## src/rtl/tdm_demux_pkg.sv

```systemverilog
// Shared constants and state type for the 16-slot TDM demultiplexer.
// TDM_DEMUX_PARITY_EN adds a 17th even-parity slot to every frame.
package tdm_demux_pkg;

    localparam int unsigned N_CH  = 16;
    localparam int unsigned SEL_W = 4;

`ifdef TDM_DEMUX_PARITY_EN
    localparam int unsigned FRAME_LEN = N_CH + 1;
    localparam int unsigned CNT_W     = SEL_W + 1;
`else
    localparam int unsigned FRAME_LEN = N_CH;
    localparam int unsigned CNT_W     = SEL_W;
`endif

    // The final slot of a frame is consumed directly, so only the earlier ones need storage.
    localparam int unsigned SHADOW_W = FRAME_LEN - 1;

    typedef enum logic {
        IDLE = 1'b0,
        RUN  = 1'b1
    } state_t;

endpackage

```

## src/rtl/tdm_slot_counter.sv

```systemverilog
// Wrapping slot counter: clear, load-to-one on frame start, advance on enable,
// terminal-count flag on the last slot of the frame.
module tdm_slot_counter #(
    parameter int unsigned WIDTH = 4,
    parameter int unsigned LAST  = 15
) (
    input  logic             clk,
    input  logic             rst_n,
    input  logic             en,
    input  logic             load_one,
    input  logic             clr,
    output logic [WIDTH-1:0] count,
    output logic             tc
);

    localparam logic [WIDTH-1:0] LAST_V = WIDTH'(LAST);
    localparam logic [WIDTH-1:0] ONE_V  = {{(WIDTH-1){1'b0}}, 1'b1};

    assign tc = (count == LAST_V);

    always_ff @(posedge clk or negedge rst_n) begin
        if (!rst_n) begin
            count <= '0;
        end else if (clr) begin
            count <= '0;
        end else if (load_one) begin
            count <= ONE_V;
        end else if (en) begin
            count <= tc ? '0 : count + 1'b1;
        end
    end

endmodule

```

## src/rtl/tdm_demux16.sv

```systemverilog
// 1-to-16 TDM demultiplexer: sync-aligned serial slots into a parallel frame register.
// Optional TDM_DEMUX_PARITY_EN appends an even-parity slot checked before each transfer.
module tdm_demux16
    import tdm_demux_pkg::*;
(
    input  logic             clk,
    input  logic             rst_n,
    input  logic             din,
    input  logic             din_valid,
    input  logic             sync,
    output logic [N_CH-1:0]  out,
    output logic             out_valid,
    output logic [CNT_W-1:0] slot,
    output logic             err,
    output logic             locked
);

    state_t              state;
    logic [SHADOW_W-1:0] shadow;
    logic                at_zero;
    logic                tc;
    logic                cnt_en;
    logic                cnt_load;
    logic                cnt_clr;

    assign at_zero = (slot == '0);

    always_comb begin
        cnt_en   = 1'b0;
        cnt_load = 1'b0;
        cnt_clr  = 1'b0;
        if (din_valid) begin
            unique case (state)
                IDLE: cnt_load = sync;
                RUN: begin
                    if (sync)         cnt_load = 1'b1;
                    else if (at_zero) cnt_clr  = 1'b1;
                    else              cnt_en   = 1'b1;
                end
                default: cnt_clr = 1'b1;
            endcase
        end
    end

    tdm_slot_counter #(
        .WIDTH (CNT_W),
        .LAST  (FRAME_LEN - 1)
    ) u_slot_counter (
        .clk      (clk),
        .rst_n    (rst_n),
        .en       (cnt_en),
        .load_one (cnt_load),
        .clr      (cnt_clr),
        .count    (slot),
        .tc       (tc)
    );

    // A sync mid-frame takes priority over the terminal slot: the frame restarts.
    always_ff @(posedge clk or negedge rst_n) begin
        if (!rst_n) begin
            state     <= IDLE;
            shadow    <= '0;
            out       <= '0;
            out_valid <= 1'b0;
            err       <= 1'b0;
            locked    <= 1'b0;
        end else begin
            out_valid <= 1'b0;
            err       <= 1'b0;
            if (din_valid) begin
                unique case (state)
                    IDLE: begin
                        if (sync) begin
                            shadow[0] <= din;
                            state     <= RUN;
                            locked    <= 1'b1;
                        end
                    end
                    RUN: begin
                        if (sync) begin
                            shadow[0] <= din;
                            if (!at_zero) err <= 1'b1;
                        end else if (at_zero) begin
                            err    <= 1'b1;
                            state  <= IDLE;
                            locked <= 1'b0;
                        end else if (tc) begin
`ifdef TDM_DEMUX_PARITY_EN
                            if ((^shadow) ^ din) begin
                                err <= 1'b1;
                            end else begin
                                out       <= shadow;
                                out_valid <= 1'b1;
                            end
`else
                            out       <= {din, shadow};
                            out_valid <= 1'b1;
`endif
                        end else begin
                            shadow[slot[SEL_W-1:0]] <= din;
                        end
                    end
                    default: begin
                        state  <= IDLE;
                        locked <= 1'b0;
                    end
                endcase
            end
        end
    end

endmodule
```

## config.mk

```make
export PLATFORM = asap7
export DESIGN_NAME = tdm_demux16
export DESIGN_NICKNAME = d
export VERILOG_FILES = /design/src/rtl/tdm_demux_pkg.sv /design/src/rtl/tdm_slot_counter.sv /design/src/rtl/tdm_demux16.sv
export SDC_FILE = /design/constraint.sdc
export NUM_CORES = 1
export LEC_CHECK = 0
export ABC_AREA = 1
export BUFFER_PORTS_ARGS = -buffer_cell BUFx3_ASAP7_75t_R
export CAP_MARGIN = 20
export CORE_MARGIN = 0.5
export CORE_UTILIZATION = 45
export CORNER = BC
export DETAILED_ROUTE_END_ITERATION = 7
export HOLD_SLACK_MARGIN = 10.0
export PLACE_DENSITY = 0.66
export SETUP_SLACK_MARGIN = 5.0
export SYNTH_ARGS = -nofsm -noshare
export SYNTH_HDL_FRONTEND = slang
export SYNTH_SLANG_ARGS = --single-unit
```

## constraint.sdc

```tcl
# times in ps, capacitances in fF
create_clock -name clk -period 410 [get_ports clk]
set_clock_uncertainty 10 [all_clocks]
set_input_delay 41 -clock clk [delete_from_list [all_inputs] [get_ports clk]]
set_output_delay 41 -clock clk [all_outputs]
set_load 10 [all_outputs]
```

Word-level counts from Yosys, hierarchy flattened
Cells that the tools add are included.
- add/subtract/negate cells: 1
- $mul: 0
- divide/modulo/power cells: 0
- order comparisons: 2
- eq/ne operators: 6
- shifts and indexed selects: 0
- multiplexer cells: 37
- bitwise operators: 4
- reductions and logical operators: 7
- operators with widths (kind ; number):
    2-to-1 mux 1 bit ; 27
    2-to-1 mux 4 bit ; 4
    bitwise mux 15 bit ; 1
    AND reduction 5 bit ; 2
    case mux 1 bit (2 select lines) ; 4
    AND reduction 4 bit ; 2
    inequality test 3 bit, second input constant ; 2
    < comparator 4 x 5 -> 1 bit, second input constant ; 1
    adder 4 x 1 -> 4 bit, second input constant ; 1
    demux 1 bit (select 4 bit) ; 1
    equality test 4 bit, second input constant ; 1
    greater-or-equal comparator 4 x 1 -> 1 bit, second input constant ; 1
    zero test 4 bit ; 1
    inequality test 2 bit, second input constant ; 2
    inverter 1 bit ; 4
    nonzero test 3 bit ; 1
    inequality test 2 x 1 -> 1 bit, second input constant ; 1
    logical AND 1 bit ; 1
- bits in registers: 39
- bits in latches: 0
- RAM bits: 0
- memory bits (read-only): 0
- output and inout port bits: 23
- logic and storage cells: 65
- memories: 0

Longest topological paths before layout
Gate-level depths: netlist of the first run.
- depth in word-level cells: 9
- gate-level depth with buffers: 8
- depth with buffers taken out: 7

Modules after synthesis
From an unflattened synthesis of the first run, not the netlist that was laid out.
- cells, all modules: 239
- area total of the unflattened synthesis: 32.470 um^2
- by module, submodules not included (module ; times used ; cells each ; area each (um^2) ; seq. area each (um^2)):
    tdm_demux16 ; 1 ; 209 ; 28.533 ; 13.268
    tdm_slot_counter ; 1 ; 30 ; 3.937 ; 1.516

Least setup slack after synthesis of the first run
Ideal clock, no wire load.
- path kind: flip-flop to flip-flop
- start: reg u_slot_counter.count[3]
- end: reg shadow[5]
- data arrival time: 168.8 ps
- required time: 385.0 ps
- path slack: 216.2 ps
- cell stages (with the launch flop): 7
- period minus slack after synthesis: 193.8 ps
- cells stage by stage: DFFASRHQNx1 INVx1 NOR2x1 AND2x2 INVx1 OAI21x1 NAND2x1
- word-level cells in the longest chain between the ends: 5
- elaborated cells on any way between the ends: 11
- ends and longest elaborated chain (element ; line ; source):
    start: declaration ; tdm_slot_counter.sv:12 ; output logic [WIDTH-1:0] count,
    start signal: assignment ; tdm_slot_counter.sv:29 ; count <= tc ? '0 : count + 1'b1;
    < comparator 4 x 5 -> 1 bit (implied by the code) / greater-or-equal comparator 4 x 1 -> 1 bit (equally long branches) ; tdm_demux16.sv:100 ; shadow[slot[SEL_W-1:0]] <= din;
    logical AND 1 bit (implied by the code) ; tdm_demux16.sv:100 ;
    2-to-1 mux 1 bit (implied by the code) ; tdm_demux16.sv:100 ;
    demux 1 bit (select 4 bit) ; tdm_demux16.sv:100 ;
    bitwise mux 15 bit ; tdm_demux16.sv:100 ;
    end signal: indexed assignment ; tdm_demux16.sv:100 ;
    end: declaration ; tdm_demux16.sv:19 ; logic [SHADOW_W-1:0] shadow;
Parallel ways exist; a longest one is shown, timed or not.
A chain may end at the register's enable or synchronous reset.

Worst setup path after layout of the first run
- start: reg state
- end: reg out[12]
- word-level cells in the longest chain between the ends: 1
- ends and longest elaborated chain (element ; line ; source):
    start: declaration ; tdm_demux16.sv:18 ; state_t state;
    start signal: assignment ; tdm_demux16.sv:61 ; state <= IDLE;
    start signal: assignment ; tdm_demux16.sv:75 ; state <= RUN;
    start signal: assignment ; tdm_demux16.sv:85 ; state <= IDLE;
    AND reduction 5 bit (no line) ; -- ;
    end signal: assignment ; tdm_demux16.sv:96 ; out <= {din, shadow};
    end: declaration ; tdm_demux16.sv:11 ; output logic [N_CH-1:0] out,
Every way passes these cells.

==> impl_results.md, run 1 <==
* #FFs+latches synth at 39
* GP Congestion at 0.531
* Slew headroom at around 62%
* RSZ-0062 raised after global routing: no
* Min-delay worst type: in2reg
* Final Instance Area at 35.4 µm²
* Inserted Diodes at 0
* Via Count at between 1.5k and 2k
* Max Slew Vio Count at 0
* TritonCTS Buffers at 5
* Vias per cell at 5.34
* Vias in the first global route at 1633
* DP Area at between 30 and 40 µm²
* CP Cell Sequence: NOR2x1 > NAND2x1 > NOR2x2 > NAND2x1 > OA21x2
* Pint at roughly 220 µW
* R2R setup slack at around 150 ps
* Synth warn at 1
* Netlist cell types at 23
* Part of the cycle the worst path needs at 62.5%
* Layout area overhead at 19.6%
* Die Height at approximately 9.1 µm
* Number of buffers added on ports at 27
* Router iterations before antenna repair at 2
* Crit-path max FO at 33
* Clk pwr share at between 10% and 20%
* Share of cells above drive strength 1 at ~23%
* Final net count at between 200 and 300
* Clk sinks at 39
* VDD IR max at 1.98 mV
* Worst setup EP type: flip-flop
* Most frequent CP cell: NAND2x1
* Reg clk slew, reported paths at between 20 and 30 ps
* RR Startpoint: state
* Core area at between 60 and 70 µm²
* Die outline area at 83.0 µm²
* Critical path start-end classification: reg2reg
* DRT antenna net count at 0
* Crit start category: flip-flop
* R2r endpoint: out[12]
* Hold Path Sink: state
* Critical path's largest stage delay at around 60 ps
* Combinational Power Share at 40.2%
* Total gr overflow at 0
* Post-synthesis sequential area ratio at between 40% and 50%
* Hold Startpoint: din_valid
* First-pass GRT wire length at approximately 710 µm
* Setup TNS at 0 ps
* CP max-delay cell: NOR2x2
* Largest net degree at the start of global routing at 40
* H-tree levels at 2
* Starting density of the core at a little under half
* Clock Latency Late Sink at 39 ps
* Final setup fails at 0
* Pwr/cell area at roughly 11000 nW/µm²
* Max cap viols at 0
* CTS tree: done
* First DRT Iteration DRCs at 25
* Slew @ Worst Pin at approximately 120 ps
* Ports at 28
* Synth Area per Inst at between 0.1 and 0.15 µm²
* Die width at between 9 and 10 µm
* Leading cell types in the layout, fill and taps excluded: INVx1, DFFASRHQNx1, TIEHIx1
* Root Driver: BUFx2
* Outcome: finished clean
* Bufs on Longest Clock Path at 2
* CP arrival at about 270 ps
* Final wirelength at 416 µm
* Leakage at between 15 and 20 nW
* WL per Instance at about 1.2 µm
* Fmax at between 3000 and 4000 MHz
* Switching Share at between 40% and 50%
* Sequential power share at 42.3%
* Fillers at approximately 380
* Worst EP required at about 430 ps
* Global Route Usage Sum at around 7%
* Final Hold Fails at 0
* # DRC at 0
* Synthesized area at 29.6 µm²
* Min cycle time layout at 256 ps
* Post-detail-place hpwl at between 300 and 400 µm
* Post-synthesis cell count at 213
* Row count at 29
* Register-to-Register Path Depth at 5
* Hold Path Depth at 4
* Setup Buffers After CTS at 0
* Commonest non-fill, non-tap cell in the layout: INVx1
* Switching power at 179 µW
## Yosys cell counts, drive strengths merged
cell | number | area share [%]
NOR3 | 1 | 0.54
NAND2 | 31 | 9.7
AND2 | 6 | 1.8
AO22 | 2 | 0.89
AO21 | 22 | 6.5
DFFASRHQN | 39 | 50
INV | 48 | 7.3
BUF | 7 | 2.9
AOI21 | 1 | 0.39
OA21 | 7 | 2.4
AND3 | 1 | 0.30
NOR2 | 23 | 7.6
NAND3 | 5 | 2.7
OAI21 | 9 | 3.5
TIEHI | 1 | 0.15
OR2 | 2 | 0.59
AO32 | 2 | 0.79
OR4 | 6 | 2.1
## registers in the layout, indices dropped and copies added (netlist names)
| register | cells |
|---|---|
| out | 16 |
| err | 1 |
| out_valid | 1 |
| locked | 1 |
| state | 1 |
| shadow | 15 |
| u_slot_counter.count | 4 |
## power by group through the flow
stage                     logic (mW)  registers (mW)  clock network [mW]
after floorplan                0.140           0.167                   0
after detailed placement       0.160           0.173                   0
final                          0.160           0.169              0.0700
after CTS                      0.161           0.169              0.0711
after global routing           0.168           0.170              0.0752
after global placement         0.159           0.173                   0
## logic make-up after synthesis
| logic type | synth area share (%) |
|---|---|
| AO/OA/AOI/OAI | 14.5 |
| flip-flops | 49.9 |
| other | 0.148 |
| AND/OR/NAND/NOR | 25.3 |
| buffers and inverters | 10.1 |
## layout make-up
| class | count | area (µm²) | area share [%] |
|---|---|---|---|
| clock inverters | 2 | 0.146 | 0.411 |
| tie cells | 39 | 1.71 | 4.81 |
| clock buffers | 6 | 0.437 | 1.23 |
| well taps | 58 | 1.69 | 4.77 |
| repair buffers | 32 | 2.73 | 7.69 |
| flip-flops and latches | 39 | 14.8 | 41.7 |
| multi-input cells | 118 | 11.8 | 33.3 |
| inverters | 48 | 2.16 | 6.09 |
## worst max-delay path, delay by kind of cell, from the launching register on
family / cells / cell delay [ps]
simple gates: 4 / 142
compound gates: 1 / 18
flops: 1 / 57
## repair_timing
item                      in CTS  in global routing
hold endpoints to repair      42                  3
hold buffers                   3                  2
gates resized for setup        0                  0
## layer usage
metal	part of all wire, %	global-route usage, %	wire length, µm
M7	0	0	0
M6	0	0	0
M5	2.6	2.25	11
M4	7.2	2.42	30
M3	46	13.2	193
M2	43	16.8	180
## worst max path at each step
stage                                       start         to  slack [ps]  cells after the start
final                                       state    out[12]         154                      5
after global routing                        state    out[12]         144                      5
after CTS                                   state     out[1]         159                      5
after detailed placement                din_valid     out[1]         159                      7
after global placement                  din_valid     out[7]         162                      7
after floorplan           u_slot_counter.count[3]  shadow[5]         216                      6
## stage by stage
| step | util, % | cells | total power [mW] | hold slack (ps) | worst slack, ps |
|---|---|---|---|---|---|
| final | 56.3 | 342 | 0.399 | 17.6 | 154 |
| after detailed placement | 54.8 | 329 | 0.333 | 35.5 | 159 |
| after global placement | 54.8 | 329 | 0.332 | 35.2 | 162 |
| after floorplan | - | 251 | 0.307 | 14.1 | 216 |
| after global routing | 56.3 | 342 | 0.413 | 16.0 | 144 |
| after CTS | 56.0 | 340 | 0.401 | 10.3 | 159 |
Power figures use the tool's default switching activity.
==> inputs of run 2 (changes only) <==
ABC_AREA = 0   (was 1)
clock period = 240 ps   (was 410 ps; I/O delays follow)
==> run 2 against run 1 <==
Net effect:
- clock-buffer cell count is 1 higher
- total power is 89% higher
- critical path depth is 2 lower
==> impl_results.md, run 2 <==
* Outcome: finished clean
* R2R setup slack at between 20 and 30 ps
* Die width at 9.02 µm
* Vias per cell at 5.82
* Slew @ Worst Pin at ~130 ps
* Layout area overhead at 21.7%
* Core area at between 60 and 70 µm²
* Ys async rst share at between 90% and 100%
* Post-synthesis sequential area ratio at 51.1%
* Setup TNS at 0 ps
* Fillers at approximately 380
* Largest registers: out (16), shadow (15), u_slot_counter.count (4)
* Post-synthesis cell count at 207
* Bufs on Longest Clock Path at 2
* Synth Area per Inst at 0.140 µm²
* VDD IR max at approximately 5.4 mV
* Max FFs per register at 16
* Min Hold Slack at between 10 and 15 ps
* Clock Latency Late Sink at 39 ps
* Top FF cell, synth: DFFASRHQNx1
* Dominant cell by count in the synthesized netlist: DFFASRHQNx1
* Share of cells above drive strength 1 at 33.7%
* Number of buffers added on ports at 27
* Row count at 29
* Wire length on M2 at between 150 and 200 µm
* Total gr overflow at 0
* Top layer reached by signal wires: M5
* Fmax at between 4000 and 5000 MHz
* CTS tree: done
* Largest net degree at the start of global routing at 40
* # DRC at 0
* First-pass GRT wire length at about 840 µm
* CP arrival at around 230 ps
* Leakage at roughly 18 nW
* GP Congestion at approximately 0.49
* Final net count at 283
* Largest reg by FF count: out
* Min cycle time layout at between 200 and 250 ps
* Clk sinks at 39
* Inserted Diodes at 0
* Min-delay worst type: in2async
* Crit start category: flip-flop
* H-tree levels at 2
* Synth warn at 1
* Dpl cells at 320
* Critical path start-end classification: reg2reg
* Max cap viols at 0
* Synthesized area at between 20 and 30 µm²
* M3 WL at roughly 230 µm
* Most frequent cells after synthesis: DFFASRHQNx1, INVx1, OA21x2
* Leading cell types in the layout, fill and taps excluded: DFFASRHQNx1, TIEHIx1, INVx1
* Netlist cell types at 24
* Post-synth top area cell: DFFASRHQNx1
* Reg clk slew, reported paths at 27 ps
* Post-synth top area share at between 50% and 60%
* Via Count at between 1.5k and 2k
* WL per Instance at between 1 and 1.5 µm
* Final Hold Fails at 0
* First DRT Iteration DRCs at 56
* Router iterations before antenna repair at 3
* RSZ-0062 raised after global routing: no
* Die outline area at around 81 µm²
* Post-detail-place hpwl at around 340 µm
* DRT antenna net count at 0
* Slew headroom at between 60% and 70%
* Final wirelength at about 480 µm
* Worst setup EP type: flip-flop
* Worst EP required at 257 ps
* Setup Buffers After CTS at 0
* Part of the cycle the worst path needs at roughly nine tenths
* Setup WS post-layout at roughly 25 ps
* Die Height at ~9.0 µm
* Root Driver: BUFx2
* Synth area leaders: DFFASRHQNx1, INVx1, OA21x2
* Starting density of the core at between 40% and 50%
* Final setup fails at 0
* TritonCTS Buffers at 5
* Vias in the first global route at 1900
* #FFs+latches synth at 39
* Pwr/cell area at roughly 21000 nW/µm²
* Routed wl M4 at approximately 37 µm
* Finished Layout Cells at roughly 340
* Max Slew Vio Count at 0
* Ports at 28
* Crit-path max FO at 17
* Pre-CTS setup slack at between 30 and 40 ps
* Global Route Usage Sum at 8.38%
## run 2: path summary, 6_finish.rpt
| kind | start | to | depth (start not counted) |
|---|---|---|---|
| max | u_slot_counter.count[1] | out[3] | 3 |
| min | rst_n | locked | 3 |
| max reg2reg | u_slot_counter.count[1] | out[3] | 3 |
| min reg2reg | shadow[5] | out[5] | 1 |
| max in group asynchronous | rst_n | u_slot_counter.count[1] | 3 |
| min in group clk | din | shadow[7] | 4 |
## run 2: cell families after synthesis
family | after synthesis | synth area share [%]
simple gates | 74 | 23.8
buf+inv | 52 | 10.3
compound gates | 40 | 14.0
flops | 39 | 51.1
xor+xnor | 1 | 0.555
other cells | 1 | 0.151
## run 2: per-layer routing
layer  GRT usage [%]  vias up
M1                 -      774
M2              20.3     1076
M3              16.4       95
M4              2.14       18
M5              2.40        0
M6                 0        0
M7                 0        -
## run 2: cell type report
| cell class | instances | area (µm²) | area share, % |
|---|---|---|---|
| Multi-Input combinational cell | 115 | 11.1 | 31.5 |
| Clock inverter | 1 | 0.0729 | 0.207 |
| Timing Repair Buffer | 40 | 3.37 | 9.57 |
| Tap cell | 58 | 1.69 | 4.81 |
| Sequential cell | 39 | 14.8 | 42.0 |
| Inverter | 38 | 1.71 | 4.85 |
| Clock buffer | 7 | 0.773 | 2.20 |
| Tie cell | 39 | 1.71 | 4.85 |
## run 2: per-stage QoR
| stage | utilization (%) | area [µm²] | total power, mW |
|---|---|---|---|
| 2_1_floorplan | - | 30.6 | 0.555 |
| 3_3_place_gp | 54.2 | 33.7 | 0.596 |
| 3_5_place_dp | 54.2 | 33.7 | 0.598 |
| 4_1_cts | 56.6 | 35.2 | 0.756 |
| 5_1_grt | 56.6 | 35.2 | 0.779 |
| 6_report | 56.6 | 35.2 | 0.754 |
## run 2: what timing repair did
action,in CTS,in global routing
endpoints found under the hold margin,58,0
gates resized for setup,0,0
hold buffers,9,0
## run 2: power by group
group	switching, mW	leakage [nW]	internal (mW)
clock network	0.0815	0.647	0.0774
logic	0.202	13.4	0.116
registers	0.0316	4.36	0.245
## run 2: critical path: stages (launching register included)
cell and delay (ps):
DFFASRHQNx1 74, OR4x2 61, INVx3 29, OA21x2 22
==> inputs of run 3 (changes only) <==
RECOVER_POWER = 25   (was unset)
==> run 3 against run 2 <==
Net effect:
- combinational power about the same
- non-clock buffer count stayed put
- first-iteration DRC count increased by 5.4%
- register-to-register slack barely moved
- largest cell class unchanged
- design area barely moved
- fmax increased by 0.13%
- wire length decreased by 0.21%
- highest routed layer unchanged
- largest power group unchanged
- sequential share of layout area about the same
- critical path depth did not move
- critical endpoint unchanged
- die area unchanged
- flip-flop and latch count did not move
==> impl_results.md, run 3 (synthesized netlist as in run 2, its figures left out) <==
* Max FFs per register at 16
* First DRT Iteration DRCs at a little under 60
* Slew @ Worst Pin at between 100 and 150 ps
* Total gr overflow at 0
* Wire length on M2 at around 190 µm
* Leakage at 18.4 nW
* Bufs on Longest Clock Path at 2
* Row count at 29
* Die Height at around 9.0 µm
* Clock Latency Late Sink at between 30 and 40 ps
* VDD IR max at 5.46 mV
* Top layer reached by signal wires: M5
* Part of the cycle the worst path needs at between 80% and 90%
* TritonCTS Buffers at 5
* Inserted Diodes at 0
* Via Count at between 1.5k and 2k
* CTS tree: done
* Critical path start-end classification: reg2reg
* Die outline area at about 81 µm²
* Final net count at around 280
* DRT antenna net count at 0
* Setup WS post-layout at between 20 and 30 ps
* Fmax at ~4700 MHz
* Stages on worst setup path at 3
* R2R setup slack at 25 ps
* Critical Path Start: u_slot_counter.count[1]
* Worst EP required at 257 ps
* CP arrival at 231 ps
* Starting density of the core at between 40% and 50%
* RR Startpoint: u_slot_counter.count[1]
* Critical path's largest stage delay at about 73 ps
* Outcome: finished clean
* Largest reg by FF count: out
* Leading cell types in the layout, fill and taps excluded: DFFASRHQNx1, TIEHIx1, INVx1
* Post-CTS sizing at 0
* Crit-path max FO at 17
* Core area at ~62 µm²
* Register-to-Register Path Depth at 3
* Share of cells above drive strength 1 at between 30% and 40%
* Clk sinks at 39
* Critical path buffers and inverters at 1
* Vias in the first global route at around 1.9k
* Layout area overhead at 21.7%
* Min Hold Slack at 12.5 ps
* Ports at 28
* H-tree levels at 2
* Global Route Usage Sum at approximately 8.4%
* Root Driver: BUFx2
* CP Cell Sequence: OR4x2 > INVx3 > OA21x2
* Post-detail-place hpwl at around 340 µm
* RSZ-0062 raised after global routing: no
* CP delay by family, top: flip-flops
* M3 WL at approximately 240 µm
* GP Congestion at a little under 0.5
* Largest net degree at the start of global routing at 40
* Routed wl M4 at 35 µm
* Crit start category: flip-flop
* First-pass GRT wire length at between 800 and 900 µm
* Pwr/cell area at around 21000 nW/µm²
* Final wirelength at approximately 480 µm
* Min cycle time layout at approximately 210 ps
* Vias per cell at between 5 and 6
* Max cap viols at 0
* CP max-delay cell: DFFASRHQNx1
* WL per Instance at around 1.4 µm
* Worst setup EP type: flip-flop
* Fillers at roughly 380
* Hold buffer count at cts at 9
* Max Slew Vio Count at 0
* Power Total at 754 µW
* Pre-CTS setup slack at just over 30 ps
* Min-delay worst type: in2async
* Setup Buffers After CTS at 0
* Die width at 9.02 µm
* R2r endpoint: out[3]
* Setup TNS at 0 ps
* Number of buffers added on ports at 27
* Largest registers: out (16), shadow (15), u_slot_counter.count (4)
* Slew headroom at roughly 60%
* Router iterations before antenna repair at 4
* Final Hold Fails at 0
* # DRC at 0
* Reg clk slew, reported paths at 27 ps
* CP Capture Point: out[3]
* Final setup fails at 0
## run 3: changes by cell type in the layout (fill, tap and decap cells not counted)
cell / previous run / this run
BUFx2: 14 / 15
BUFx3: 31 / 30
## run 3: worst min path at each step
stage / end / from / cells past startpoint / slack [ps]
after global placement: locked / rst_n / 1 / 28
after floorplan: err / rst_n / 0 / -3
final: locked / rst_n / 3 / 13
after CTS: shadow[7] / din / 4 / 14
after detailed placement: locked / rst_n / 1 / 27
after global routing: shadow[11] / din / 4 / 14
## run 3: through the flow
stage / instances / util [%] / area [µm²]
4_1_cts: 337 / 56.6 / 35.2
3_3_place_gp: 320 / 54.2 / 33.7
5_1_grt: 337 / 56.6 / 35.2
6_report: 337 / 56.6 / 35.2
2_1_floorplan: 245 / - / 30.6
3_5_place_dp: 320 / 54.2 / 33.7
## run 3: layer usage
layer	vias to the layer above	track usage, %
M5	0	2.40
M1	774	-
M6	0	0
M7	-	0
M3	90	16.4
M4	18	2.14
M2	1057	20.3
## run 3: where the power goes
| part | internal (mW) | switching (mW) | total (mW) |
|---|---|---|---|
| Clock | 0.0774 | 0.0818 | 0.159 |
| Combinational | 0.116 | 0.202 | 0.318 |
| Sequential | 0.245 | 0.0315 | 0.277 |
| Total | 0.439 | 0.315 | 0.754 |
## run 3: cell type report
class / count / area [µm²] / area share (%)
Tap cell: 58 / 1.69 / 4.81
Clock inverter: 1 / 0.0729 / 0.207
Tie cell: 39 / 1.71 / 4.85
Multi-Input combinational cell: 115 / 11.1 / 31.5
Inverter: 38 / 1.71 / 4.85
Clock buffer: 7 / 0.773 / 2.20
Timing Repair Buffer: 40 / 3.35 / 9.53
Sequential cell: 39 / 14.8 / 42.0
## run 3: worst reg2reg max path: stages, from the launching register on
cell and delay, ps:
DFFASRHQNx1 73, OR4x2 63, INVx3 32, OA21x2 25
